Note: the PDK is modified. The flow below ran on IHP SG13G2 with a modified .lib file, in which the cells' delays, pin capacitances and power were randomly rescaled. The results are therefore not those of the original IHP SG13G2. The other PDK files (.lef, .gds, wire RC) are unchanged.

### config.mk
export PLATFORM = ihp-sg13g2
export DESIGN_NAME = bcd_down_timer
export DESIGN_NICKNAME = d
export VERILOG_FILES = /design/src/rtl/bcd_down_timer_pkg.sv /design/src/rtl/b10_down_digit.sv /design/src/rtl/bcd_down_timer.sv
export SDC_FILE = /design/constraint.sdc
export NUM_CORES = 1
export LEC_CHECK = 0
export ABC_AREA = 1
export BUFFER_PORTS_ARGS = -buffer_cell sg13g2_buf_2
export CAP_MARGIN = 20
export CELL_PAD_IN_SITES_DETAIL_PLACEMENT = 1
export CELL_PAD_IN_SITES_GLOBAL_PLACEMENT = 2
export CORE_MARGIN = 35
export CORE_UTILIZATION = 29
export CTS_CLUSTER_SIZE = 5
export DETAILED_ROUTE_END_ITERATION = 10
export LIB_FILES = /design/modified/sg13g2_stdcell_typ_1p20V_25C.lib
export PLACE_DENSITY_LB_ADDON = 0.1
export SLEW_MARGIN = 40
export SYNTH_ARGS = -nofsm -noshare
export SYNTH_HDL_FRONTEND = slang
export SYNTH_SLANG_ARGS = --single-unit
### constraint.sdc
create_clock -name clock -period 1.05 [get_ports clock]
set_clock_uncertainty 0.2 [all_clocks]
set_input_delay 0.0525 -clock clock [delete_from_list [all_inputs] [get_ports clock]]
set_output_delay 0.0525 -clock clock [all_outputs]
set_load 0.02 [all_outputs]
### src/rtl/bcd_down_timer_pkg.sv
`default_nettype none
// ============================================================================
// Module      : bcd_down_timer_pkg
// Description : Shared definitions for the BCD countdown timer: FSM state
//               encoding, BCD digit constants and the preset-digit clamp.
// Ports       : none (package)
// Revision    : 1.0 - initial release
// ============================================================================
package bcd_down_timer_pkg;

  localparam int         DIGIT_W   = 4;
  localparam logic [3:0] DIGIT_MAX = 4'd9;

  typedef enum logic [1:0] {
    IDLE    = 2'd0,
    RUN     = 2'd1,
    EXPIRED = 2'd2
  } state_t;

  // Any nibble above 9 is not a legal BCD digit; saturate it to 9.
  function automatic logic [DIGIT_W-1:0] clamp_digit(input logic [DIGIT_W-1:0] i_d);
    return (i_d > DIGIT_MAX) ? DIGIT_MAX : i_d;
  endfunction

endpackage : bcd_down_timer_pkg
`default_nettype wire

### src/rtl/b10_down_digit.sv
`default_nettype none
// ============================================================================
// Module      : b10_down_digit
// Description : Single base-10 down-counting digit with preset load and
//               borrow in/out for cascading least-significant digit first.
// Ports       : clock, reset (sync, active-high), load, d[3:0] preset,
//               ei borrow in / decrement enable, q[3:0] digit value,
//               eu borrow out (combinational, ei & q == 0)
// Revision    : 1.0 - initial release
// ============================================================================
module b10_down_digit
  import bcd_down_timer_pkg::*;
(
  input  logic       clock,
  input  logic       reset,
  input  logic       load,
  input  logic [3:0] d,
  input  logic       ei,
  output logic [3:0] q,
  output logic       eu
);

  logic [3:0] r_q;

  always_ff @(posedge clock) begin
    if (reset) begin
      r_q <= 4'd0;
    end else if (load) begin
      r_q <= clamp_digit(d);
    end else if (ei) begin
      // 0 wraps to 9; the borrow out below tells the next digit to decrement.
      r_q <= (r_q == 4'd0) ? DIGIT_MAX : (r_q - 4'd1);
    end
  end

  assign q  = r_q;
  assign eu = ei & (r_q == 4'd0);

endmodule : b10_down_digit
`default_nettype wire

### src/rtl/bcd_down_timer.sv
`default_nettype none
// ============================================================================
// Module      : bcd_down_timer
// Description : Multi-digit BCD countdown timer. A chain of down-counting
//               digits is sequenced by an IDLE / RUN / EXPIRED state machine.
// Ports       : clock, reset (sync, active-high), load + d preset,
//               start (IDLE -> RUN), ei decrement enable, eu borrow out,
//               q current BCD count, zero (registered count == 0),
//               done (registered one-cycle pulse on entry to EXPIRED)
// Revision    : 1.0 - initial release
// ============================================================================
module bcd_down_timer
  import bcd_down_timer_pkg::*;
#(
  parameter int DIGITS = 4
) (
  input  logic                  clock,
  input  logic                  reset,
  input  logic                  load,
  input  logic [4*DIGITS-1:0]   d,
  input  logic                  start,
  input  logic                  ei,
  output logic                  eu,
  output logic [4*DIGITS-1:0]   q,
  output logic                  zero,
  output logic                  done
);

  localparam int                  c_cnt_w = DIGIT_W * DIGITS;
  localparam logic [c_cnt_w-1:0]  c_one   = c_cnt_w'(1);

  state_t               r_state;
  state_t               w_state_nxt;
  logic                 r_zero;
  logic                 r_done;
  logic                 w_zero_nxt;
  logic                 w_done_nxt;
  logic                 w_dec;
  logic                 w_is_one;
  logic [c_cnt_w-1:0]   w_q;
  logic [DIGITS:0]      w_borrow;
  logic                 w_unused_borrow;

  // Decrement only in RUN, never in a load cycle, and never from zero so the
  // count cannot wrap under FSM control.
  assign w_dec       = ei & (r_state == RUN) & ~load & ~r_zero;
  assign w_borrow[0] = w_dec;

  generate
    for (genvar gi = 0; gi < DIGITS; gi++) begin : g_digit
      b10_down_digit u_digit (
        .clock (clock),
        .reset (reset),
        .load  (load),
        .d     (d[DIGIT_W*gi +: DIGIT_W]),
        .ei    (w_borrow[gi]),
        .q     (w_q[DIGIT_W*gi +: DIGIT_W]),
        .eu    (w_borrow[gi+1])
      );
    end
  endgenerate

  // The top digit's borrow out is always 0 because w_dec excludes a zero count.
  assign w_unused_borrow = w_borrow[DIGITS];

  assign w_is_one = (w_q == c_one);

  always_comb begin
    w_state_nxt = r_state;
    case (r_state)
      IDLE: begin
        if (load) begin
          w_state_nxt = IDLE;
        end else if (start) begin
          w_state_nxt = r_zero ? EXPIRED : RUN;
        end
      end
      RUN: begin
        if (load) begin
          w_state_nxt = IDLE;
        end else if (w_dec && w_is_one) begin
          w_state_nxt = EXPIRED;
        end
      end
      EXPIRED: begin
        if (load) begin
          w_state_nxt = IDLE;
        end
      end
      default: w_state_nxt = IDLE;
    endcase
  end

  // Predict the zero flag for the count being written this edge so that it
  // changes together with q. A clamped preset is zero only if d itself is
  // zero, and a decrement lands on zero only from a count of one.
  always_comb begin
    w_zero_nxt = r_zero;
    if (load) begin
      w_zero_nxt = (d == '0);
    end else if (w_dec) begin
      w_zero_nxt = w_is_one;
    end
  end

  assign w_done_nxt = (w_state_nxt == EXPIRED) && (r_state != EXPIRED);

  always_ff @(posedge clock) begin
    if (reset) begin
      r_state <= IDLE;
      r_zero  <= 1'b1;
      r_done  <= 1'b0;
    end else begin
      r_state <= w_state_nxt;
      r_zero  <= w_zero_nxt;
      r_done  <= w_done_nxt;
    end
  end

  assign q    = w_q;
  assign zero = r_zero;
  assign done = r_done;
  assign eu   = ei & r_zero & (r_state == RUN);

endmodule : bcd_down_timer
`default_nettype wire

### ihp-sg13g2_excerpts/config.mk
# Excerpt of ihp-sg13g2/config.mk
# A value set with ?= is a default, which the design's own settings replace.
export DONT_USE_CELLS += \
sg13g2_lgcp_1 \
sg13g2_sighold \
sg13g2_slgcp_1 \
sg13g2_dfrbp_2
export IO_PLACER_V ?= Metal2
export IO_PLACER_H ?= Metal3
export MIN_ROUTING_LAYER    ?= Metal2
export MAX_ROUTING_LAYER    ?= Metal5
### ihp-sg13g2_excerpts/tech.lef
# Excerpt of ihp-sg13g2/lef/sg13g2_tech.lef
LAYER Metal1
  TYPE ROUTING ;
  DIRECTION HORIZONTAL ;
  PITCH 0.42 ;
  WIDTH 0.16 ;
END Metal1
LAYER Metal2
  TYPE ROUTING ;
  DIRECTION VERTICAL ;
  PITCH 0.48 ;
  WIDTH 0.20 ;
END Metal2
LAYER Metal3
  TYPE ROUTING ;
  DIRECTION HORIZONTAL ;
  PITCH 0.42 ;
  WIDTH 0.20 ;
END Metal3
LAYER Metal4
  TYPE ROUTING ;
  DIRECTION VERTICAL ;
  PITCH 0.48 ;
  WIDTH 0.20 ;
END Metal4
LAYER Metal5
  TYPE ROUTING ;
  DIRECTION HORIZONTAL ;
  PITCH 0.42 ;
  WIDTH 0.20 ;
END Metal5
# Excerpt of ihp-sg13g2/lef/sg13g2_stdcell.lef
SITE CoreSite
  CLASS CORE ;
  SIZE 0.48 BY 3.78 ;
END CoreSite
### ihp-sg13g2_excerpts/setRC.tcl
# Excerpt of ihp-sg13g2/setRC.tcl
# Resistance in kohm and capacitance in pF, per um of wire. Final timing uses extracted values instead.
set_layer_rc -layer Metal2 -resistance 2.53519E-03 -capacitance 1.69121E-04
set_layer_rc -layer Metal3 -resistance 1.54329E-03 -capacitance 1.82832E-04
set_layer_rc -layer Metal4 -resistance 6.31424E-04 -capacitance 1.66454E-04
set_layer_rc -layer Metal5 -resistance 6.84051E-04 -capacitance 8.57431E-05
set_wire_rc -signal -resistance 2.07259E-03 -capacitance 1.73072E-04
set_wire_rc -clock -resistance 2.48603E-03 -capacitance 1.44812E-04
### ihp-sg13g2_excerpts/modified/cells.lib
/* modified .lib (not the original values) */
/* Excerpt of the modified library that the flow read. It holds, for a selection of cell families,
   the type with the most total area after synthesis of run 1. It also covers part of the worst
   setup path after synthesis of run 1. Delay tables are given for some arcs of that path, cut to
   the rows and columns near its slews and loads. The other tables are samples, cut to their first
   index points. Other cells, attributes and tables are omitted. */
/* /design/modified/sg13g2_stdcell_typ_1p20V_25C.lib (modified) */
library (sg13g2_stdcell_typ_1p20V_25C) {
  delay_model : table_lookup;
  capacitive_load_unit (1,pf);
  leakage_power_unit : "1pW";
  time_unit : "1ns";
  voltage_unit : "1V";
  input_threshold_pct_fall : 50;
  input_threshold_pct_rise : 50;
  nom_voltage : 1.2;
  output_threshold_pct_fall : 50;
  output_threshold_pct_rise : 50;
  slew_lower_threshold_pct_fall : 20;
  slew_lower_threshold_pct_rise : 20;
  slew_upper_threshold_pct_fall : 80;
  slew_upper_threshold_pct_rise : 80;
  power_lut_template (POWER_7x7ds1) {
    variable_1 : input_transition_time;
    variable_2 : total_output_net_capacitance;
  }
  lu_table_template (TIMING_DELAY_7x7ds1) {
    variable_1 : input_net_transition;
    variable_2 : total_output_net_capacitance;
  }
  power_lut_template (passive_POWER_7x1ds1) {
    variable_1 : input_transition_time;
  }
  cell (sg13g2_a21oi_1) {
    area : 9.072;
    cell_leakage_power : 104.174;
    pin (Y) {
      direction : "output";
      function : "!((A1*A2)+B1)";
      timing () {
        related_pin : "A1";
        timing_sense : negative_unate;
        timing_type : combinational;
        cell_rise (TIMING_DELAY_7x7ds1) {
          index_1 ("0.0186, 0.0966, 0.174");
          index_2 ("0.001, 0.0234");
          values ( \
            "0.0422192, 0.160833", \
            "0.065383, 0.190046", \
            "0.0780629, 0.214607" \
          );
        }
      }
      internal_power () {
        related_pin : "B1";
        rise_power (POWER_7x7ds1) {
          index_1 ("0.0186, 0.0966");
          index_2 ("0.001, 0.0234, 0.039");
          values ( \
            "0.00127877, 0.00153391, 0.00151038", \
            "0.00124488, 0.00139201, 0.00141939" \
          );
        }
      }
    }
    pin (A1) {
      direction : "input";
      capacitance : 0.00256183;
      rise_capacitance : 0.00253803;
      fall_capacitance : 0.00258563;
    }
    pin (A2) {
      direction : "input";
      capacitance : 0.00259207;
      rise_capacitance : 0.00263145;
      fall_capacitance : 0.00255269;
    }
    pin (B1) {
      direction : "input";
      capacitance : 0.00244655;
      rise_capacitance : 0.00250648;
      fall_capacitance : 0.00238662;
    }
  }
  cell (sg13g2_and2_1) {
    area : 9.072;
    cell_leakage_power : 115.592;
    pin (X) {
      direction : "output";
      function : "(A*B)";
      timing () {
        related_pin : "A";
        timing_sense : positive_unate;
        timing_type : combinational;
        cell_rise (TIMING_DELAY_7x7ds1) {
          index_1 ("0.0186, 0.0966");
          index_2 ("0.001, 0.0234");
          values ( \
            "0.0888387, 0.18101", \
            "0.131973, 0.225448" \
          );
        }
      }
    }
    pin (A) {
      direction : "input";
      capacitance : 0.00175437;
      rise_capacitance : 0.00175562;
      fall_capacitance : 0.00175311;
    }
    pin (B) {
      direction : "input";
      capacitance : 0.00174992;
      rise_capacitance : 0.00178675;
      fall_capacitance : 0.00171309;
    }
  }
  cell (sg13g2_buf_1) {
    area : 7.2576;
    cell_leakage_power : 63.9839;
    pin (X) {
      direction : "output";
      function : "A";
      timing () {
        related_pin : "A";
        timing_sense : positive_unate;
        timing_type : combinational;
        cell_rise (TIMING_DELAY_7x7ds1) {
          index_1 ("0.0186, 0.0966");
          index_2 ("0.001, 0.0234, 0.039");
          values ( \
            "0.0596411, 0.138378, 0.190669", \
            "0.0995692, 0.179074, 0.23145" \
          );
        }
      }
    }
    pin (A) {
      direction : "input";
      capacitance : 0.00162964;
      rise_capacitance : 0.00165077;
      fall_capacitance : 0.00160852;
    }
  }
  cell (sg13g2_dfrbpq_1) {
    area : 48.9888;
    cell_leakage_power : 367.572;
    pin (Q) {
      direction : "output";
      function : "IQ";
      timing () {
        related_pin : "CLK";
        timing_sense : non_unate;
        timing_type : rising_edge;
        cell_fall (TIMING_DELAY_7x7ds1) {
          index_1 ("0.0186, 0.0966, 0.174");
          index_2 ("0.001, 0.0234, 0.039, 0.0648");
          values ( \
            "0.135771, 0.184024, 0.214483, 0.264756", \
            "0.168867, 0.217231, 0.247811, 0.298057", \
            "0.191116, 0.239454, 0.270001, 0.320231" \
          );
        }
      }
    }
    pin (CLK) {
      direction : "input";
      capacitance : 0.00218805;
      rise_capacitance : 0.00234579;
      fall_capacitance : 0.00200402;
      internal_power () {
        rise_power (passive_POWER_7x1ds1) {
          index_1 ("0.0186, 0.0966, 0.174");
          values ( \
            "0.00651761, 0.00628969, 0.00630527" \
          );
        }
      }
    }
    pin (D) {
      direction : "input";
      capacitance : 0.0011215;
      rise_capacitance : 0.00111353;
      fall_capacitance : 0.00112948;
    }
    pin (RESET_B) {
      direction : "input";
      capacitance : 0.00401846;
      rise_capacitance : 0.00402631;
      fall_capacitance : 0.00401192;
    }
    ff (IQ,IQN) {
      clear : "RESET_B'";
      clocked_on : "CLK";
      next_state : "D";
    }
  }
  cell (sg13g2_inv_1) {
    area : 5.4432;
    cell_leakage_power : 51.0326;
    pin (Y) {
      direction : "output";
      function : "!(A)";
      timing () {
        related_pin : "A";
        timing_sense : negative_unate;
        timing_type : combinational;
        cell_fall (TIMING_DELAY_7x7ds1) {
          index_1 ("0.0186, 0.0966, 0.174, 0.3294");
          index_2 ("0.001, 0.0234");
          values ( \
            "0.027042, 0.0981216", \
            "0.0539705, 0.160276", \
            "0.0685532, 0.206577", \
            "0.0869966, 0.275862" \
          );
        }
      }
    }
    pin (A) {
      direction : "input";
      capacitance : 0.00203589;
      rise_capacitance : 0.00207263;
      fall_capacitance : 0.00199915;
    }
  }
  cell (sg13g2_mux2_1) {
    area : 18.144;
    cell_leakage_power : 204.461;
    pin (X) {
      direction : "output";
      function : "(!S*A0)+(S*A1)";
      timing () {
        related_pin : "A0";
        timing_sense : positive_unate;
        timing_type : combinational;
        cell_rise (TIMING_DELAY_7x7ds1) {
          index_1 ("0.0186, 0.0966");
          index_2 ("0.001, 0.0234, 0.039");
          values ( \
            "0.120532, 0.228273, 0.295996", \
            "0.174713, 0.282962, 0.350832" \
          );
        }
      }
    }
    pin (A0) {
      direction : "input";
      capacitance : 0.00272494;
      rise_capacitance : 0.00276655;
      fall_capacitance : 0.00268332;
    }
    pin (A1) {
      direction : "input";
      capacitance : 0.00282692;
      rise_capacitance : 0.00286836;
      fall_capacitance : 0.00278547;
    }
    pin (S) {
      direction : "input";
      capacitance : 0.0049493;
      rise_capacitance : 0.00499466;
      fall_capacitance : 0.00490395;
    }
  }
  cell (sg13g2_nand2_1) {
    area : 7.2576;
    cell_leakage_power : 60.1217;
    pin (Y) {
      direction : "output";
      function : "!(A*B)";
      timing () {
        related_pin : "A";
        timing_sense : negative_unate;
        timing_type : combinational;
        cell_fall (TIMING_DELAY_7x7ds1) {
          index_1 ("0.0186, 0.0966");
          index_2 ("0.001, 0.0234");
          values ( \
            "0.0337672, 0.139039", \
            "0.0592829, 0.185471" \
          );
        }
      }
    }
    pin (A) {
      direction : "input";
      capacitance : 0.00305909;
      rise_capacitance : 0.0031033;
      fall_capacitance : 0.00301487;
    }
    pin (B) {
      direction : "input";
      capacitance : 0.00315681;
      rise_capacitance : 0.00328179;
      fall_capacitance : 0.00303181;
    }
  }
  cell (sg13g2_nor2_1) {
    area : 7.2576;
    cell_leakage_power : 72.1434;
    pin (Y) {
      direction : "output";
      function : "!(A+B)";
      internal_power () {
        related_pin : "B";
        rise_power (POWER_7x7ds1) {
          index_1 ("0.0186, 0.0966, 0.174");
          index_2 ("0.001, 0.0234");
          values ( \
            "0.00107351, 0.00127431", \
            "0.00103342, 0.00115258", \
            "0.00110748, 0.00114194" \
          );
        }
      }
    }
    pin (A) {
      direction : "input";
      capacitance : 0.00212848;
      rise_capacitance : 0.00210853;
      fall_capacitance : 0.00214843;
    }
    pin (B) {
      direction : "input";
      capacitance : 0.00204334;
      rise_capacitance : 0.00209494;
      fall_capacitance : 0.00199174;
    }
  }
  cell (sg13g2_nor3_1) {
    area : 9.072;
    pin (Y) {
      direction : "output";
      function : "!(A+B+C)";
      timing () {
        related_pin : "A";
        timing_sense : negative_unate;
        timing_type : combinational;
        cell_rise (TIMING_DELAY_7x7ds1) {
          index_1 ("0.0186, 0.0966");
          index_2 ("0.001, 0.0234, 0.039");
          values ( \
            "0.0775343, 0.278358, 0.416263", \
            "0.103363, 0.306014, 0.444352" \
          );
        }
      }
    }
    pin (A) {
      direction : "input";
      capacitance : 0.00210769;
      rise_capacitance : 0.00207909;
      fall_capacitance : 0.00213627;
    }
    pin (B) {
      direction : "input";
      capacitance : 0.00211558;
      rise_capacitance : 0.00210885;
      fall_capacitance : 0.00212232;
    }
    pin (C) {
      direction : "input";
      capacitance : 0.00202913;
      rise_capacitance : 0.00208333;
      fall_capacitance : 0.00197494;
    }
  }
  cell (sg13g2_o21ai_1) {
    area : 9.072;
    cell_leakage_power : 124.107;
    pin (Y) {
      direction : "output";
      function : "!((A1+A2)*B1)";
      timing () {
        related_pin : "A1";
        timing_sense : negative_unate;
        timing_type : combinational;
        cell_rise (TIMING_DELAY_7x7ds1) {
          index_1 ("0.0186, 0.0966");
          index_2 ("0.001, 0.0234, 0.039");
          values ( \
            "0.082215, 0.275061, 0.40711", \
            "0.117278, 0.314919, 0.447317" \
          );
        }
      }
    }
    pin (A1) {
      direction : "input";
      capacitance : 0.0023938;
      rise_capacitance : 0.00245957;
      fall_capacitance : 0.00232803;
    }
    pin (A2) {
      direction : "input";
      capacitance : 0.00237183;
      rise_capacitance : 0.00250455;
      fall_capacitance : 0.0022391;
    }
    pin (B1) {
      direction : "input";
      capacitance : 0.00227884;
      rise_capacitance : 0.00234273;
      fall_capacitance : 0.00221494;
    }
  }
  cell (sg13g2_tiehi) {
    area : 7.2576;
    cell_leakage_power : 64.4534;
    pin (L_HI) {
      direction : "output";
      function : "1";
    }
  }
  cell (sg13g2_xnor2_1) {
    area : 14.5152;
    cell_leakage_power : 112.965;
    pin (Y) {
      direction : "output";
      function : "!(A^B)";
      timing () {
        related_pin : "A";
        timing_sense : non_unate;
        timing_type : combinational;
        cell_rise (TIMING_DELAY_7x7ds1) {
          index_1 ("0.0186, 0.0966");
          index_2 ("0.001, 0.0234");
          values ( \
            "0.0908415, 0.311313", \
            "0.136836, 0.365034" \
          );
        }
      }
    }
    pin (A) {
      direction : "input";
      capacitance : 0.00404769;
      rise_capacitance : 0.00407159;
      fall_capacitance : 0.00402379;
    }
    pin (B) {
      direction : "input";
      capacitance : 0.00366358;
      rise_capacitance : 0.00367892;
      fall_capacitance : 0.00364825;
    }
  }
}
Results with the modified .lib:
Use of the excerpt's cells after synthesis of run 1
- instances and area (library cell ; number ; area (um^2)):
    dfrbpq_1 ; 20 ; 979.8
    nor2_1 ; 44 ; 319.3
    a21oi_1 ; 25 ; 226.8
    inv_1 ; 28 ; 152.4
    nor3_1 ; 16 ; 145.2
    nand2_1 ; 13 ; 94.3
    xnor2_1 ; 3 ; 43.5
    o21ai_1 ; 3 ; 27.2
    mux2_1 ; 1 ; 18.1
    buf_1 ; 2 ; 14.5
    and2_1 ; 1 ; 9.1
    tiehi ; 1 ; 7.3
    types not in the excerpt (13) ; 43 ; 484.3
    all cells ; 200 ; 2521.9

Cell delays on the worst setup path before layout of run 1
OpenSTA, ideal clock, no wires.
- kind: flip-flop to flip-flop
- clock arrival at the launching flip-flop: 0.0000 ns
- arcs (library cell ; pins ; edges ; input slew (ns) ; fanout ; output load (pF) ; arc delay (ns) ; arrival at the output (ns)):
    dfrbpq_1 ; CLK->Q ; rise->fall ; 0.0000 ; 5 ; 0.0303 ; 0.1896 ; 0.1896
    nor3_1 ; A->Y ; fall->rise ; 0.0873 ; 3 ; 0.0067 ; 0.1520 ; 0.3416
    inv_1 ; A->Y ; rise->fall ; 0.1306 ; 2 ; 0.0050 ; 0.0819 ; 0.4234
    nor2_1 ; B->Y ; fall->rise ; 0.0571 ; 1 ; 0.0031 ; 0.0603 ; 0.4838
    nand2_1 ; A->Y ; rise->fall ; 0.0523 ; 1 ; 0.0020 ; 0.0499 ; 0.5337
    nor2b_1 ; A->Y ; fall->rise ; 0.0358 ; 3 ; 0.0072 ; 0.0783 ; 0.6120
    inv_1 ; A->Y ; rise->fall ; 0.0806 ; 1 ; 0.0026 ; 0.0555 ; 0.6675
    a21oi_1 ; A1->Y ; fall->rise ; 0.0362 ; 1 ; 0.0021 ; 0.0533 ; 0.7208
    nor2_1 ; B->Y ; rise->fall ; 0.0463 ; 1 ; 0.0020 ; 0.0325 ; 0.7533
    inv_1 ; A->Y ; fall->rise ; 0.0293 ; 1 ; 0.0011 ; 0.0320 ; 0.7853
- data arrival time: 0.7853 ns
- required time: 0.7480 ns
- setup slack: -0.0373 ns

Results with the modified .lib:
==> results of run 1 <==
worst paths after layout:
kind                           startpoint                      end  slack, ps  depth (start not counted)
hold reg to reg   g_digit[2].u_digit.q[3]  g_digit[2].u_digit.q[3]        120                          2
setup / recovery               r_state[1]  g_digit[2].u_digit.q[0]       -140                          8
hold / removal                      d[15]  g_digit[3].u_digit.q[3]        -20                          5
setup reg to reg               r_state[1]  g_digit[2].u_digit.q[0]       -140                          8
per-stage QoR:
stage	cell area [um2]	setup TNS, ps
floorplan	2670	-48.0
global placement	3350	-1180
detailed placement	3350	-1760
CTS	3800	-2000
global route	4060	-2990
finish	4060	-1700
timing repair:
item                                   in CTS  in global routing
endpoints found under the hold margin      15                  9
hold buffers                               12                  3
gates resized for setup                    21                 33
pin swaps                                   9                 12
setup buffers                              10                  6
setup endpoints to repair                  21                 21
synthesized netlist by cell type (2+ instances only):
cell type,n
nor3_2,8
o21ai_1,3
a21oi_1,25
dfrbpq_1,20
xnor2_1,3
nand3_1,6
nand2_1,13
nand2_2,2
nor2_1,44
a22oi_1,4
nor2_2,4
buf_1,2
nand2b_1,2
inv_1,28
nor2b_1,11
nor3_1,16
layout by cell type (no fill, tap or decap), drive strengths merged:
cell type      n
nor4           1
o21ai          3
nand2         15
nor2b         11
a22oi          4
nor2          48
tiehi         20
nand2b         2
xnor2          3
a21oi         26
dlygate4sd3   15
dfrbpq        20
nand3b         1
nand3          6
inv           29
nor3          24
mux2           1
and2           1
buf          107
state kept, by name (all words and copies together), names as in the netlist:
register / flops
g_digit.u_digit.q: 16
r_state: 2
done: 1
zero: 1
tightest hold or removal path, delay by kind of cell:
family / cells / cell delay (ps)
AOI/OAI and AO/OA: 1 / 50
and+or+nand+nor: 3 / 160
buffers and inverters: 1 / 80
per-layer routing:
metal | wire [um] | share of wire, % | vias up
Metal2 | 4110 | 53 | 717
Metal4 | 97 | 1.2 | 0
Metal5 | 0 | 0 | -
Metal3 | 3610 | 46 | 20
Metal1 | - | - | 913
kinds of logic after synthesis:
logic type	Yosys count	share of synthesized area, %
AOI/OAI and AO/OA	33	12.4
xor gates and xnor gates	3	1.73
buffers and inverters	33	7.99
DFF	20	38.9
muxes	1	0.719
other	1	0.288
and+or+nand+nor	109	38.1
power by group:
group	internal, uW	switching, uW	total [uW]
Combinational	181	310	491
Clock	124	157	281
Sequential	657	25.4	682
Total	962	492	1450
cell type report:
cell class	count	area, um2
Timing Repair Buffer	114	1140
Tie cell	20	145
Multi-Input combinational cell	146	1520
Sequential cell	20	987
Inverter	29	171
Clock buffer	8	94.3
Fill cell	611	4040
==> flow_summary.yaml, run 1 <==
floorplan:
  ios: 40
  taps: 0
  die_area_um2: 26700
  rows: 23
  initial_core_util_pct: 31.2
  die_width_um: 163
  coreArea_um2: 8100
  die_h_um: 163
setup_path:
  worstSetupEndpointType: "register"
  cpLargestDelayFamily: "simple AND/OR/NAND/NOR gates"
  cp.required_ps: 970
  criticalPathCategory: "reg -> reg"
  slowest_stage: "dfrbpq_2"
  start_kind: "register"
  crit_buf_inv: 2
  crit_top_cell: "nor3_2"
  max_stage_delay_ps: 170
  worstPathArrival_ps: 1110
  path_max_fanout: 4
  path_cells: "inv_4 -> nand2_2 -> nor3_2 -> nor2_2 -> nor3_2 -> buf_8 -> nor2_2 -> nor3_2"
status:
  outcome: "finished with violations"
  violations: "negative hold slack, negative setup slack"
routing:
  postRouteAntennaNets: 0
  drc: 0
  wl_per_cell_um: 23.2
  drt-total-wl_mm: 7.81
  drt_pass1_iterations: 4
  vias_per_cell: 4.90
  via_count: 1650
  dr.first_iter.drc_count: 53
global_routing:
  use_metal3_pct: 6.67
  grt_pass1_vias: 1813
  antenna_found_initial: 0
  grt_usage_pct: 3.88
  use_metal2_pct: 9.10
  grt_start_max_net_pins: 9
  grt_pass1_wl_mm: 11.5
  grt_busiest_layer: "Metal2"
  overflow: 0
  grt_util_metal4_pct: 0
timing:
  whs_ps: -20.2
  setup_violations: 17
  setup_ws_ps: -145
  finalCritPeriodShare_pct: 114
  drv_slew: 0
  final.min_clock_period_ps: 1190
  slew_headroom_pct: 93.2
  timing.fmax_mhz: 837
  rsz0062_at_grt: "yes"
  hold_viol: 5
  drv_fanout: 0
  worstMarginPinSlew_ps: 170
yosys:
  ys_ff_latch: 20
  synthTopCellsByArea: "dfrbpq_1 (39%), nor2_1 (13%), a21oi_1 (9.0%)"
  seq_area_frac_synth_pct: 38.9
  syn_area_um2: 2520
  yosys_warnings: 1
  synth.distinct_cells: 25
  synth_cells: 200
  synth_area_leader_cell: "dfrbpq_1"
  syn_avg_cell_area_um2: 12.6
  synth.top_cell.area_share_pct: 38.9
  synthFlopType: "dfrbpq_1"
clocking:
  clk_latency_ps: 220
  cts_buffers: 5
  root_buffer: "buf_4"
  clock_sinks: 20
  tritoncts: "done"
  clk_path_buf_depth: 2
  path_clk_slew_ps: 50
  htreeDepth: 2
power:
  power_per_cell_area_nw_per_um2: 358
  peakVddDrop_mv: 4.33
  total_power_uw: 1450
  p_leak_uw: 0.245
cells_and_area:
  fin_cells: 337
  final_util_pct: 50.1
  diodes: 0
  layout-drive-gt1-share_pct: 34.1
  syn_to_final_growth_pct: 60.9
  nNetsFinal: 357
placement:
  io_buffer_count: 39
  gp_congestion: 0.505
  dp_hpwl_mm: 6.24
  dp.cells: 303
  pre_cts_ws_ps: -219
flow_run:
  maxCapViolations: 0
min_path:
  hold_class: "in -> reg"
No activity file was read; power rests on OpenSTA's default activity.
==> run 2: changes to the inputs <==
--- a/config.mk
+++ b/config.mk
@@ -6,7 +6,7 @@
 export NUM_CORES = 1
 export LEC_CHECK = 0
 export ABC_AREA = 1
-export BUFFER_PORTS_ARGS = -buffer_cell sg13g2_buf_2
+export BUFFER_PORTS_ARGS = -buffer_cell sg13g2_buf_4
 export CAP_MARGIN = 20
 export CELL_PAD_IN_SITES_DETAIL_PLACEMENT = 1
 export CELL_PAD_IN_SITES_GLOBAL_PLACEMENT = 2
Results with the modified .lib:
==> run 2 against run 1 <==
Effect of this change:
- the flow still finishes with violations (negative hold slack, negative setup slack)
- power grew 3.3%
- via count is 6.0% higher
- clock power rose by 4%
- design area is 8.0% higher
- die area is the same
- critical path type unchanged
==> flow_summary.yaml, run 2 (synthesis results as in run 1) <==
cells_and_area:
  final_cell_mix: "buf_1 (59), buf_4 (44), nor2_1 (33)"
  mostFrequentLayoutCell: "buf_1"
  diodes: 0
  nNetsFinal: 370
  fin_cells: 350
  layout-drive-gt1-share_pct: 32.3
  syn_to_final_growth_pct: 73.9
  largest_register_ffs: 16
  fillers: 609
power:
  p_leak_uw: 0.222
  peakVddDrop_mv: 3.20
  power_per_cell_area_nw_per_um2: 343
timing:
  worstMarginPinSlew_ps: 220
  final.min_clock_period_ps: 1200
  rsz0062_at_grt: "yes"
  drv_fanout: 0
  setup_violations: 21
  drv_slew: 0
  slew_headroom_pct: 91.2
  hold_viol: 3
  timing.fmax_mhz: 836
  setup_ws_ps: -147
  finalCritPeriodShare_pct: 114
  whs_ps: -4.44
global_routing:
  overflow: 0
  grt_start_max_net_pins: 9
  grt_usage_pct: 4.34
  grt_pass1_vias: 1971
  antenna_found_initial: 0
  grt_pass1_wl_mm: 12.9
clocking:
  tritoncts: "done"
  clk_path_buf_depth: 2
  root_buffer: "buf_4"
  htreeDepth: 2
  cts_buffers: 5
  clk_latency_ps: 230
  path_clk_slew_ps: 50
  clock_sinks: 20
floorplan:
  rows: 23
  coreArea_um2: 8100
  die_h_um: 163
  initial_core_util_pct: 31.2
  die_width_um: 163
  taps: 0
  die_area_um2: 26700
  ios: 40
setup_path:
  r2r-end: "g_digit[3].u_digit.q[1]"
  cp-startpoint: "g_digit[0].u_digit.q[0]"
  crit_end: "g_digit[3].u_digit.q[1]"
  worstPathArrival_ps: 1120
  cp.required_ps: 970
  path_max_fanout: 4
  ff2ff_setup_slack_ps: -150
  r2r_start: "g_digit[0].u_digit.q[0]"
  worstSetupEndpointType: "register"
  r2r_cells: 7
  start_kind: "register"
  criticalPathCategory: "reg -> reg"
routing:
  dr.first_iter.drc_count: 89
  vias_per_cell: 5.00
  wl_per_cell_um: 24.3
  via_count: 1749
  postRouteAntennaNets: 0
  drc: 0
  drt_pass1_iterations: 4
  drt-total-wl_mm: 8.51
flow_run:
  maxCapViolations: 0
status:
  violations: "negative hold slack, negative setup slack"
  outcome: "finished with violations"
placement:
  pre_cts_ws_ps: -185
  dp.cells: 307
  dp_hpwl_mm: 6.32
  io_buffer_count: 39
  gp_congestion: 0.502
min_path:
  hold_class: "in -> reg"
run 2: worst min path at each step:
stage,start,to,slack (ps),cells after the start
2_1_floorplan,d[1],g_digit[0].u_digit.q[1],-30,2
3_3_place_gp,reset,g_digit[0].u_digit.q[1],30,2
3_5_place_dp,reset,g_digit[0].u_digit.q[2],40,2
4_1_cts,load,g_digit[3].u_digit.q[1],-20,5
5_1_grt,load,g_digit[0].u_digit.q[1],20,5
6_report,load,g_digit[3].u_digit.q[1],-4,5
run 2: area by class of cell:
class / count / area [um2] / share of cell area, %
multi-input combinational: 146 / 1520 / 34.7
timing repair buffer: 127 / 1470 / 33.6
inverter: 29 / 167 / 3.81
clock buffer: 8 / 94.3 / 2.15
tie: 20 / 145 / 3.31
sequential: 20 / 985 / 22.5
run 2: layer usage:
metal | vias up | wire [um] | track usage [%]
Metal1 | 939 | - | -
Metal2 | 788 | 4520 | 10.4
Metal3 | 22 | 3850 | 7.24
Metal4 | 0 | 147 | 0.0168
Metal5 | - | 0 | 0
run 2: critical path, cell delays in order, from the launching register on:
cell and delay [ps]:
dfrbpq_1 180, nor3_1 180, a21oi_2 110, nor3_2 140, buf_2 140, nand2_2 60, nor2b_1 60, nor3_1 40
run 2: what timing repair did:
| action | CTS | global route |
|---|---|---|
| setup buffers | 10 | 7 |
| resized for setup | 28 | 27 |
| setup endpoints to repair | 21 | 21 |
| hold endpoints to repair | 19 | 0 |
| hold buffers | 21 | 0 |
| pin swaps | 7 | 9 |
run 2: per-stage QoR:
stage               TNS [ps]  util (%)  area, um2  total power (uW)
floorplan              -48.0         -       2670               909
global placement        -840      44.4       3590              1120
detailed placement     -1830      44.4       3590              1120
CTS                    -2070      52.1       4220              1480
global route           -3860      54.2       4390              1620
finish                 -2080      54.2       4390              1500
run 2: where the power goes:
part / switching (uW) / internal, uW
Clock: 169 / 124
Sequential: 25.4 / 656
Combinational: 318 / 210
==> run 3: changes to the inputs <==
--- a/config.mk
+++ b/config.mk
@@ -8,15 +8,13 @@
 export ABC_AREA = 1
 export BUFFER_PORTS_ARGS = -buffer_cell sg13g2_buf_4
 export CAP_MARGIN = 20
-export CELL_PAD_IN_SITES_DETAIL_PLACEMENT = 1
-export CELL_PAD_IN_SITES_GLOBAL_PLACEMENT = 2
-export CORE_MARGIN = 35
-export CORE_UTILIZATION = 29
+export CORE_MARGIN = 22
+export CORE_UTILIZATION = 49
 export CTS_CLUSTER_SIZE = 5
 export DETAILED_ROUTE_END_ITERATION = 10
 export LIB_FILES = /design/modified/sg13g2_stdcell_typ_1p20V_25C.lib
-export PLACE_DENSITY_LB_ADDON = 0.1
-export SLEW_MARGIN = 40
+export PLACE_DENSITY = 0.78
+export SLEW_MARGIN = 20
 export SYNTH_ARGS = -nofsm -noshare
 export SYNTH_HDL_FRONTEND = slang
 export SYNTH_SLANG_ARGS = --single-unit
Results with the modified .lib:
==> run 3 against run 2 <==
Effect of this change:
- the run ends with negative setup slack unresolved
- worst hold slack improved by 21 ps
- register-to-register slack lost 90 ps
- sequential power is essentially flat
- routed wire length is 11% lower
- design area shrank 2.3%
- non-clock buffer count shrank 11
- final cell count is 3.1% lower
- sequential cell count stayed put
- clock power decreased by 4%
- global-route usage grew 3.0 points
- power shrank 1.6%
- largest cell class unchanged
==> flow_summary.yaml, run 3 (synthesis results as in run 1) <==
status:
  outcome: "finished with violations"
  violations: "negative setup slack"
global_routing:
  grt_usage_pct: 7.36
  overflow: 0
  grt_start_max_net_pins: 9
  grt_pass1_wl_mm: 11.2
  antenna_found_initial: 0
  grt_pass1_vias: 1729
min_path:
  hold_path_depth: 5
  hold_start: "d[15]"
  hold_class: "in -> reg"
clocking:
  tritoncts: "done"
  clk_latency_ps: 230
  path_clk_slew_ps: 50
  root_buffer: "buf_4"
  clk_path_buf_depth: 2
  clock_sinks: 20
  cts_buffers: 5
  htreeDepth: 2
routing:
  dr_wl_metal4_um: 722
  drc: 0
  wl_metal2_mm: 4.08
  drt_pass1_iterations: 4
  via_count: 1826
  vias_per_cell: 5.39
  postRouteAntennaNets: 0
  metal3_length_mm: 2.76
  dr.first_iter.drc_count: 160
  wl_per_cell_um: 22.3
  drt-total-wl_mm: 7.56
power:
  total_power_uw: 1480
  peakVddDrop_mv: 8.55
  p_leak_uw: 0.0592
  power_per_cell_area_nw_per_um2: 345
timing:
  slew_headroom_pct: 91.2
  setup_ws_ps: -240
  rsz0062_at_grt: "yes"
  timing.fmax_mhz: 775
  worstMarginPinSlew_ps: 221
  whs_ps: 16.5
  fin_setup_tns_ps: -2670
  setup_violations: 21
  final.min_clock_period_ps: 1290
  hold_viol: 0
  finalCritPeriodShare_pct: 123
  drv_slew: 0
  drv_fanout: 0
floorplan:
  taps: 0
  ios: 40
  die_width_um: 116
  die_area_um2: 13400
  initial_core_util_pct: 51.8
  rows: 18
  die_h_um: 116
  coreArea_um2: 4870
placement:
  dpl-instance-area_um2: 3570
  io_buffer_count: 39
  dp_hpwl_mm: 4.95
  gp_congestion: 0.509
  pre_cts_ws_ps: -110
setup_path:
  criticalPathCategory: "reg -> reg"
  start_kind: "register"
  worstPathArrival_ps: 1220
  path_max_fanout: 5
  worstSetupEndpointType: "register"
  cp.required_ps: 980
  cp-startpoint: "g_digit[0].u_digit.q[1]"
  r2r_start: "g_digit[0].u_digit.q[1]"
  r2r_cells: 6
cells_and_area:
  final_cell_area_um2: 4280
  final_cell_mix: "buf_1 (51), buf_4 (43), nor2_1 (32)"
  diodes: 0
  layout-drive-gt1-share_pct: 32.2
  syn_to_final_growth_pct: 69.9
  largest_register_ffs: 16
  nNetsFinal: 359
  mostFrequentLayoutCell: "buf_1"
flow_run:
  maxCapViolations: 0
run 3: cell types whose count changed in the layout (fill, tap and decap cells not counted), moves of 2 or more:
| cell | before | now |
|---|---|---|
| buf_1 | 59 | 51 |
| inv_1 | 26 | 23 |
| nor2b_1 | 6 | 8 |
| nor2b_2 | 5 | 3 |
| inv_2 | 2 | 5 |
| buf_2 | 7 | 5 |
run 3: final timing paths:
check | end | slack [ps]
hold / removal | g_digit[3].u_digit.q[0] | 20
setup / recovery | g_digit[3].u_digit.q[1] | -240
hold reg to reg | g_digit[2].u_digit.q[3] | 100
setup reg to reg | g_digit[3].u_digit.q[1] | -240
run 3: area by class of cell:
cell class                      instances  area (um2)
Sequential cell                        20         983
Tie cell                               20         145
Multi-Input combinational cell        146        1510
Clock buffer                            8        94.3
Timing Repair Buffer                  116        1380
Inverter                               29         172
Fill cell                             169         582
run 3: worst max-delay path, stage by stage, from the launching register on:
cell and delay (ps):
dfrbpq_1 180, nor3_1 190, a21oi_1 160, nor3_2 240
nand2_2 100, nor2b_1 80, nor3_1 40
run 3: report_power, final:
part	switching [uW]	total, uW	internal (uW)
Combinational	313	513	200
Clock	157	281	124
Sequential	28.0	684	656
run 3: what timing repair did:
item	4_1_cts	5_1_grt
resized for setup	19	25
setup endpoints to repair	21	21
pin swaps	10	18
setup buffers	4	3
hold buffers	19	3
endpoints found under the hold margin	20	3
run 3: stage by stage:
step	util, %	instances
detailed placement	73.4	304
floorplan	-	219
CTS	84.1	334
finish	88.0	339
global placement	73.4	304
global route	88.0	339
run 3: layer usage:
metal   up-vias  share of wire, %  GRT usage [%]
Metal4        0               9.6              0
Metal1      922                 -              -
Metal5        -                 0              0
Metal2      782                54           20.6
Metal3      122                36           10.2
